==> src/rtl/spot_roi_tracker.sv <==
// Threshold spot finder: scans a frame from block RAM and builds clamped
// ROIs with per-ROI hit counts, published into a held result buffer.
module spot_roi_tracker #(
    parameter int PIX_W        = 8,
    parameter int PIX_PER_WORD = 32,
    parameter int ADDR_W       = 14,
    parameter int COORD_W      = 10,
    parameter int NUM_ROIS_MAX = 10,
    parameter int ROI_HALF_X   = 3,
    parameter int ROI_HALF_Y   = 3,
    parameter int MEM_LATENCY  = 2
) (
    input  logic                                clk_in,
    input  logic                                reset_n,
    input  logic                                start,
    input  logic [PIX_W-1:0]                    threshold,
    input  logic [15:0]                         cam_kernels_x,
    input  logic [15:0]                         cam_lines_y,
    output logic [ADDR_W-1:0]                   mem_address,
    input  logic [PIX_W*PIX_PER_WORD-1:0]       data_in,
    output logic                                busy,
    output logic                                analysis_rdy,
    output logic [7:0]                          num_rois,
    output logic                                roi_overflow,
    output logic [NUM_ROIS_MAX*4*COORD_W-1:0]   ROIs_output,
    output logic [NUM_ROIS_MAX*8-1:0]           roi_hits
);
    localparam int PIX_IDX_W = (PIX_PER_WORD > 1) ? $clog2(PIX_PER_WORD) : 1;
    localparam int ENT_W     = 4 * COORD_W;

    typedef enum logic [1:0] {S_IDLE, S_WAIT, S_SCAN, S_PUBLISH} state_t;
    state_t state, state_nx;

    logic [15:0]          k_reg, l_reg, kern_idx, line_idx, wait_cnt;
    logic [PIX_W-1:0]     thr_reg;
    logic [COORD_W-1:0]   x_max, y_max;
    logic [PIX_IDX_W-1:0] pix_idx;
    logic [COORD_W-1:0]   wx0 [NUM_ROIS_MAX];
    logic [COORD_W-1:0]   wy0 [NUM_ROIS_MAX];
    logic [COORD_W-1:0]   wx1 [NUM_ROIS_MAX];
    logic [COORD_W-1:0]   wy1 [NUM_ROIS_MAX];
    logic [7:0]           whits [NUM_ROIS_MAX];
    logic [7:0]           wcount;
    logic                 w_ovf;

    logic [PIX_W-1:0]     pix;
    logic                 bright, last_pix, last_word;
    logic [COORD_W-1:0]   pos_x, pos_y, nx0, ny0, nx1, ny1;
    logic [COORD_W:0]     x_hi, y_hi;
    logic                 hit_any;
    logic [7:0]           hit_idx;

    assign busy      = (state != S_IDLE);
    assign pix       = data_in[PIX_W*int'(pix_idx) +: PIX_W];
    assign bright    = pix > thr_reg;
    assign last_pix  = (pix_idx == PIX_IDX_W'(PIX_PER_WORD - 1));
    assign last_word = (kern_idx == k_reg - 16'd1) && (line_idx == l_reg - 16'd1);
    assign pos_x     = COORD_W'(32'(kern_idx) * PIX_PER_WORD + 32'(pix_idx));
    assign pos_y     = COORD_W'(line_idx);

    // Clamp in one extra bit so the upper bound cannot wrap
    assign x_hi = {1'b0, pos_x} + (COORD_W+1)'(ROI_HALF_X);
    assign y_hi = {1'b0, pos_y} + (COORD_W+1)'(ROI_HALF_Y);
    assign nx0  = (pos_x >= COORD_W'(ROI_HALF_X)) ? pos_x - COORD_W'(ROI_HALF_X) : '0;
    assign ny0  = (pos_y >= COORD_W'(ROI_HALF_Y)) ? pos_y - COORD_W'(ROI_HALF_Y) : '0;
    assign nx1  = (x_hi > {1'b0, x_max}) ? x_max : x_hi[COORD_W-1:0];
    assign ny1  = (y_hi > {1'b0, y_max}) ? y_max : y_hi[COORD_W-1:0];

    // Descending walk leaves the lowest matching index
    always_comb begin
        hit_any = 1'b0;
        hit_idx = '0;
        for (int i = NUM_ROIS_MAX - 1; i >= 0; i--) begin
            if (8'(i) < wcount &&
                pos_x >= wx0[i] && pos_x <= wx1[i] &&
                pos_y >= wy0[i] && pos_y <= wy1[i]) begin
                hit_any = 1'b1;
                hit_idx = 8'(i);
            end
        end
    end

    always_comb begin
        state_nx = state;
        unique case (state)
            S_IDLE:
                if (start)
                    state_nx = (cam_kernels_x == '0 || cam_lines_y == '0)
                               ? S_PUBLISH : S_WAIT;
            S_WAIT:
                if (wait_cnt == 16'(MEM_LATENCY - 1))
                    state_nx = S_SCAN;
            S_SCAN:
                if (last_pix)
                    state_nx = last_word ? S_PUBLISH : S_WAIT;
            S_PUBLISH:
                state_nx = S_IDLE;
            default:
                state_nx = S_IDLE;
        endcase
    end

    always_ff @(posedge clk_in or negedge reset_n) begin
        if (!reset_n)
            state <= S_IDLE;
        else
            state <= state_nx;
    end

    always_ff @(posedge clk_in or negedge reset_n) begin
        if (!reset_n) begin
            k_reg        <= '0;
            l_reg        <= '0;
            thr_reg      <= '0;
            x_max        <= '0;
            y_max        <= '0;
            kern_idx     <= '0;
            line_idx     <= '0;
            pix_idx      <= '0;
            wait_cnt     <= '0;
            wcount       <= '0;
            w_ovf        <= 1'b0;
            mem_address  <= '0;
            analysis_rdy <= 1'b0;
            num_rois     <= '0;
            roi_overflow <= 1'b0;
            ROIs_output  <= '0;
            roi_hits     <= '0;
            for (int i = 0; i < NUM_ROIS_MAX; i++) begin
                wx0[i]   <= '0;
                wy0[i]   <= '0;
                wx1[i]   <= '0;
                wy1[i]   <= '0;
                whits[i] <= '0;
            end
        end else begin
            unique case (state)
                S_IDLE: begin
                    if (start) begin
                        k_reg        <= cam_kernels_x;
                        l_reg        <= cam_lines_y;
                        thr_reg      <= threshold;
                        x_max        <= COORD_W'(32'(cam_kernels_x) * PIX_PER_WORD - 1);
                        y_max        <= COORD_W'(cam_lines_y - 16'd1);
                        kern_idx     <= '0;
                        line_idx     <= '0;
                        pix_idx      <= '0;
                        wait_cnt     <= '0;
                        wcount       <= '0;
                        w_ovf        <= 1'b0;
                        mem_address  <= '0;
                        analysis_rdy <= 1'b0;
                        for (int i = 0; i < NUM_ROIS_MAX; i++) begin
                            wx0[i]   <= '0;
                            wy0[i]   <= '0;
                            wx1[i]   <= '0;
                            wy1[i]   <= '0;
                            whits[i] <= '0;
                        end
                    end
                end
                S_WAIT: begin
                    wait_cnt <= wait_cnt + 16'd1;
                end
                S_SCAN: begin
                    for (int i = 0; i < NUM_ROIS_MAX; i++) begin
                        if (bright && hit_any && hit_idx == 8'(i) && whits[i] != 8'hFF)
                            whits[i] <= whits[i] + 8'd1;
                        if (bright && !hit_any && wcount == 8'(i)) begin
                            wx0[i]   <= nx0;
                            wy0[i]   <= ny0;
                            wx1[i]   <= nx1;
                            wy1[i]   <= ny1;
                            whits[i] <= 8'd1;
                        end
                    end
                    if (bright && !hit_any) begin
                        if (wcount < 8'(NUM_ROIS_MAX))
                            wcount <= wcount + 8'd1;
                        else
                            w_ovf <= 1'b1;
                    end
                    if (last_pix) begin
                        pix_idx     <= '0;
                        wait_cnt    <= '0;
                        mem_address <= mem_address + ADDR_W'(1);
                        if (kern_idx == k_reg - 16'd1) begin
                            kern_idx <= '0;
                            line_idx <= line_idx + 16'd1;
                        end else begin
                            kern_idx <= kern_idx + 16'd1;
                        end
                    end else begin
                        pix_idx <= pix_idx + PIX_IDX_W'(1);
                    end
                end
                S_PUBLISH: begin
                    num_rois     <= wcount;
                    roi_overflow <= w_ovf;
                    analysis_rdy <= 1'b1;
                    for (int i = 0; i < NUM_ROIS_MAX; i++) begin
                        if (8'(i) < wcount) begin
                            ROIs_output[ENT_W*i +: ENT_W] <= {wx0[i], wy0[i], wx1[i], wy1[i]};
                            roi_hits[8*i +: 8]            <= whits[i];
                        end else begin
                            ROIs_output[ENT_W*i +: ENT_W] <= '0;
                            roi_hits[8*i +: 8]            <= '0;
                        end
                    end
                end
                default: ;
            endcase
        end
    end
endmodule

==> config.mk <==
export PLATFORM = ihp-sg13g2
export DESIGN_NAME = spot_roi_tracker
export DESIGN_NICKNAME = d
export VERILOG_FILES = /design/src/rtl/spot_roi_tracker.sv
export SDC_FILE = /design/constraint.sdc
export NUM_CORES = 2
export LEC_CHECK = 0
export ABC_CLOCK_PERIOD_IN_PS = 4300
export BUFFER_PORTS_ARGS = -buffer_cell sg13g2_buf_2
export CORE_UTILIZATION = 55
export CTS_BUF_LIST = sg13g2_buf_4
export CTS_CLUSTER_SIZE = 5
export DETAILED_ROUTE_END_ITERATION = 8
export GPL_ROUTABILITY_DRIVEN = 0
export MAX_ROUTING_LAYER = Metal4
export PLACE_DENSITY = 0.82
export SLEW_MARGIN = 20
export SYNTH_ARGS = -nofsm -noshare
export SYNTH_HDL_FRONTEND = slang
export SYNTH_SLANG_ARGS = --single-unit
==> constraint.sdc <==
create_clock -name clk_in -period 4.3 [get_ports clk_in]
set_clock_uncertainty 0.1 [all_clocks]
set_input_delay 0.43 -clock clk_in [delete_from_list [all_inputs] [get_ports clk_in]]
set_output_delay 0.43 -clock clk_in [all_outputs]
set_load 0.03 [all_outputs]
# Yosys cells after proc, flatten, opt, wreduce, memory -nomap -nowiden
# Index checks and enable logic that the tools add are counted.
# Widths: inputs -> output; s select.
# op_classes
n_addsub,25
multipliers,0
div,0
magnitude_cmp,56
eq_ne,62
n_shift,1
n_mux,141
bitwise_logic,0
n_reduce_logical,113
# op_table
operator,n
$pmux 100 s2,4
$mux 10,44
$mux 40,10
$mux 8,41
$shiftx 256x9->8,1
$ge 10x10->1,20
$le 10x10->1,20
$pmux 80 s2,1
$mux 100,1
$mux 16,6
$add 8x1->8 const B,11
$mux 80,1
$ne 8x8->1 const B,10
$logic_and 1x1->1,73
$reduce_and 3->1,23
$eq 8x3->1 const B,8
$pmux 16 s2,2
$add 16x1->16 const B,3
$pmux 16 s3,1
$ne 2x2->1 const B,17
$eq 16x16->1,2
$eq 8x2->1 const B,4
$eq 8x4->1 const B,4
$logic_not 16->1,2
39 further kinds,89
# totals
register_bits,1108
latch_bits,0
ram_bits,0
rom_bits,0
in_bits,299
out_inout_bits,505
word_cells,466
mem_count,0

# Depth between registers and ports, before layout
# logic_depth
depth_word,22
ltp_mapped,23
ltp_nobuf,12

# Worst setup path before layout
# OpenSTA, ideal clock, no wires.
# synth_timing
kind,input to register
startpoint,input data_in[183]
endpoint,register wx0[71] (netlist bit)
setup_ns,0.122
arrival_ns,2.291
required_time_ns,4.078
setup_slack_ns,1.787
cell_stages,18
n_path_buf,6
path_cell_list,mux4_1 -> nor3_1 -> nor4_1 -> and3_1 -> a221oi_1 -> and4_1 -> a221oi_1 -> buf_4 -> and3_1 -> buf_4 -> and3_1 -> buf_2 -> nor2_2 -> buf_4 -> nor2_2 -> buf_8 -> buf_8 -> mux2_1
# synth_between
elab_chain_len,6
# synth_lines
item,line_no,source
start: declaration,20,"input logic [PIX_W*PIX_PER_WORD-1:0] data_in,"
$shiftx 256x9->8,54,assign pix = data_in[PIX_W*int'(pix_idx) +: PIX_W];
$gt 8x8->1,55,assign bright = pix > thr_reg;
$logic_and 1x1->1 (2 in series),169,if (bright && !hit_any && wcount == 8'(i)) begin
$ne 2x2->1 (no line),--,
$reduce_and 3->1 (no line),--,
end signal: indexed assignment,170,wx0[i] <= nx0;
end: declaration,38,logic [COORD_W-1:0] wx0 [NUM_ROIS_MAX];
# Every way passes these cells.
# A chain may end at the register's enable or synchronous reset.

# Worst setup path in the final report
# layout_timing
startpoint,register pix_idx[3]
endpoint,register whits[71] (netlist bit)
# layout_between
elab_chain_len,21
elab_cells_between_ends,94
cone_classes,add/sub (1); order compare (21); eq/ne (2); shift (1); mux (22); reduce/logical (47)
# layout_lines
item,line_no,source
start: declaration,37,logic [PIX_IDX_W-1:0] pix_idx;
start signal: assignment,194,pix_idx <= pix_idx + PIX_IDX_W'(1);
$add 10x5->10,58,assign pos_x = COORD_W'(32'(kern_idx) * PIX_PER_WORD + 32'(pix_idx));
$ge 10x10->1,75,pos_x >= wx0[i] && pos_x <= wx1[i] &&
$logic_and 1x1->1,74,if (8'(i) < wcount &&
$logic_and 1x1->1 (2 in series),75,
$logic_and 1x1->1,76,pos_y >= wy0[i] && pos_y <= wy1[i]) begin
$mux 4 / $mux 1 (equally long branches) (2 in series),74,
$mux 8 / $mux 1 (equally long branches) (8 in series),74,
$eq 8x1->1 (tied with other cells),167,if (bright && hit_any && hit_idx == 8'(i) && whits[i] != 8'hFF)
$logic_and 1x1->1 (on tied branches) (2 in series),"167, 169",
$ne 3x3->1 (no line) / $mux 8 (equally long branches),--,
$reduce_and 3->1 (no line) / $pmux 80 s2 (equally long branches),--,
end signal: indexed assignment,168,whits[i] <= whits[i] + 8'd1;
end: declaration,42,logic [7:0] whits [NUM_ROIS_MAX];
# Several ways; a longest one is shown, not always the timed one.

==> impl_summary.log <==
INFO  metric cts.htree.levels = 5
INFO  metric finalSetupViolCount = 0
INFO  metric cpLargestDelayFamily = compound AO/OA/AOI/OAI gates
INFO  metric die_w = 474 um
INFO  metric clock_tree.root_cell = sg13g2_buf_4
INFO  metric insertedDiodeCount = 0
INFO  metric p_total = 26500 uW
INFO  metric timing.fmax = 0.244 GHz
INFO  metric synth_top_area_share = 50.9%
INFO  metric cts_max_path_buffers = 4
INFO  metric buffers_inverters_on_critical_path = 4
INFO  metric synth_sequential_area_ratio = 50.9%
INFO  metric grt_util_all_layers = 22.9%
INFO  metric post_placement_worst_setup_slack = -0.0306 ns
INFO  metric worst_ep_arrival_time = 4.48 ns
INFO  metric outcome = finished, violations left
INFO  metric final.min_clock_period = 4.10 ns
INFO  metric layout_net_count = 7523
INFO  metric hold_class = primary input to async pin
INFO  metric largest_register_ffs = 400
INFO  metric cts.sink_count = 1104
INFO  metric dpl.hpwl = 245000 um
INFO  metric drt_antenna_net_count = 0
INFO  metric drcViolationCount = 0
INFO  metric final-hold-violation-count = 0
INFO  metric fp-row-count = 115
INFO  metric dpl-instance-area = 111000 um2
INFO  metric portBuffers = 803
INFO  metric synthMostInstantiatedCell = sg13g2_dfrbpq_1
INFO  metric critical_path.cell_chain = buf_1, buf_2, buf_1, buf_1, nor2b_1, a21oi_1, o21ai_1, o21ai_1, a221oi_1, and2_1, a21o_1, a21o_1, a21oi_2, nor3_2, nand4_1, a21oi_2
INFO  metric ys_dominant_reg_cell = sg13g2_dfrbpq_1
INFO  metric failed_checks = fanout limit
INFO  metric critPathSlowestCell = sg13g2_nand4_1
INFO  metric power_per_cell_area = 229 nW/um2
INFO  metric category_of_the_worst_setup_path_capture_point = flop
INFO  metric grt_max_degree = 17
INFO  metric core = 191000 um2
INFO  metric chipHeight = 474 um
INFO  metric final_layout_size_suffix_gt1_share = 16.2%
INFO  metric postSynthRegisterBits = 1104
INFO  metric start_util = 55.6%
INFO  metric post-route-cell-area = 116000 um2
INFO  metric tap_cells = 0
INFO  metric syn_to_final_growth = 9.08%
INFO  metric ir_worst_vdd = 11800 uV
INFO  metric ios = 804
INFO  metric synthesis.area_per_instance = 17.4 um2
INFO  metric final-max-slew-violation-count = 0
INFO  metric synth.cells.most_frequent = 1104 x sg13g2_dfrbpq_1, 596 x sg13g2_inv_1, 487 x sg13g2_o21ai_1, 473 x sg13g2_mux2_1
INFO  metric number_of_max_fanout_violations_in_the_final_report = 1
INFO  metric tritoncts = done
INFO  metric post_synthesis_instance_area = 106000 um2
INFO  metric ys.warnings.count = 1
INFO  metric dieArea = 225000 um2
INFO  metric worstSkewPairLatency = 0.67 ns
INFO  metric first_pass_iters = 5
INFO  metric route.final.wire_length = 302000 um
INFO  metric critPathKind = flop to flop
INFO  metric max_cap_violations = 0
INFO  metric fin_ws = 0.201 ns
INFO  metric max_flop_register = ROIs_output
INFO  metric max_stage_delay = 0.51 ns
INFO  metric fillers = 9482
INFO  metric synth_cell_type_count = 41
INFO  metric clk_transition_reported_paths = 0.05 ns
INFO  metric syn-num-nets = 6389
INFO  metric cts_made_buffers = 272
INFO  metric avgRoutedWirePerCell = 41.8 um
INFO  metric cpMostUsedCell = sg13g2_buf_1
INFO  metric post_synth_main_area_contributors = sg13g2_dfrbpq_1 51%, sg13g2_mux2_1 8.1%, sg13g2_a22oi_1 4.3%, sg13g2_o21ai_1 4.2%, sg13g2_inv_1 3.1%
INFO  metric setup_total_negative_slack = 0 ns
INFO  metric unrepaired_setup_endpoints_after_global_routing = no
INFO  metric via_count_of_the_first_global_routing_pass = 50200
INFO  metric worstMarginPinSlew = 0.977 ns
INFO  metric postCtsSetupRepairBufs = 0
INFO  metric number_of_antenna_violations_at_the_first_check_in_global_routing = 1
INFO  metric vias_per_cell = 7.29
INFO  metric vias_post_dr = 52700
INFO  metric global_route.overflow_total = 0
INFO  metric drt_iter0_markers = 5208
INFO  metric final_min_period_over_clock_period = 95.3%
INFO  metric cp_data_required_time = 4.68 ns
INFO  metric startpoint_types = flop
INFO  metric worstPathMaxFanout = 8
INFO  metric slew_headroom = 61.0%
INFO  metric postSynthCellCount = 6090
INFO  metric total_leakage_power = 5.39 uW
INFO  metric grt_pass1_wl = 426000 um
INFO  metric synth.largest_area_cell = sg13g2_dfrbpq_1
-- metrics by stage --
stage | instances | hold WS (ns) | utilization (%)
detailed placement | 6910 | 0.177 | 58.2
CTS | 7233 | 0.0667 | 60.7
floorplan | 6090 | 0.172 | -
global placement | 6910 | 0.173 | 58.2
finish | 7233 | 0.110 | 60.7
global route | 7233 | 0.0291 | 60.7
-- what timing repair did --
| item | 4_1_cts | 5_1_grt |
|---|---|---|
| setup endpoints to repair | 1 | 33 |
| hold buffers | 40 | 0 |
| gates resized for setup | 1 | 4 |
| hold endpoints to repair | 55 | 0 |
| pin swaps | 1 | 2 |
| gates cloned | 0 | 0 |
-- layout make-up --
| class | count | area (um2) | share of cell area, % |
|---|---|---|---|
| Clock buffer | 273 | 3960 | 3.42 |
| Clock inverter | 10 | 56.2 | 0.0485 |
| Inverter | 611 | 3360 | 2.90 |
| Multi-Input combinational cell | 3666 | 41100 | 35.4 |
| Sequential cell | 1104 | 54100 | 46.7 |
| Timing Repair Buffer | 1569 | 13400 | 11.5 |
-- placed cells by master, fill, tap and decap left out, drive strengths merged --
master / instances
a21oi: 155
buf: 1802
or2: 41
dlygate4sd3: 40
xnor2: 78
nor3: 111
and4: 25
and3: 32
nor2b: 211
and2: 82
mux4: 46
or3: 16
a22oi: 418
nand2: 363
nand3b: 21
or4: 11
o21ai: 487
inv: 621
xor2: 51
nor2: 223
nand3: 204
dfrbpq: 1104
nand4: 77
nand2b: 285
a21o: 74
mux2: 473
a221oi: 105
nor4: 77
-- report_power, final --
part	total, uW	switching, uW	internal [uW]
sequential	17400	1400	16000
combinational	4290	2240	2050
clock	4880	2550	2330
total	26500	6190	20300
-- cells by family after synthesis --
kind of cell	synth area share (%)
compound gates	12.1
buf+inv	10.5
xor+xnor	1.76
mux	9.73
flops	50.9
simple gates	15.0
-- worst paths after layout --
| path | startpoint | endpoint | slack (ns) | cells after the start |
|---|---|---|---|---|
| setup reg to reg | pix_idx[3] | whits[71] | 0.20 | 16 |
| hold reg to reg | whits[60] | roi_hits[20] | 0.19 | 2 |
| min in group clk_in | whits[60] | roi_hits[20] | 0.19 | 2 |
| max in group asynchronous | reset_n | ROIs_output[91] | 2.63 | 7 |
| setup / recovery | pix_idx[3] | whits[71] | 0.20 | 16 |
| hold / removal | reset_n | whits[39] | 0.11 | 2 |
-- metal layers --
metal   wire [um]  vias to the layer above  global-route usage, %
Metal5          0                        -                      -
Metal4      29900                        0                   2.15
Metal3     131000                     3440                   25.7
Metal2     141000                    25400                   40.3
Metal1          -                    23900                      -
Note: power is estimated with default switching activity, not from simulation.
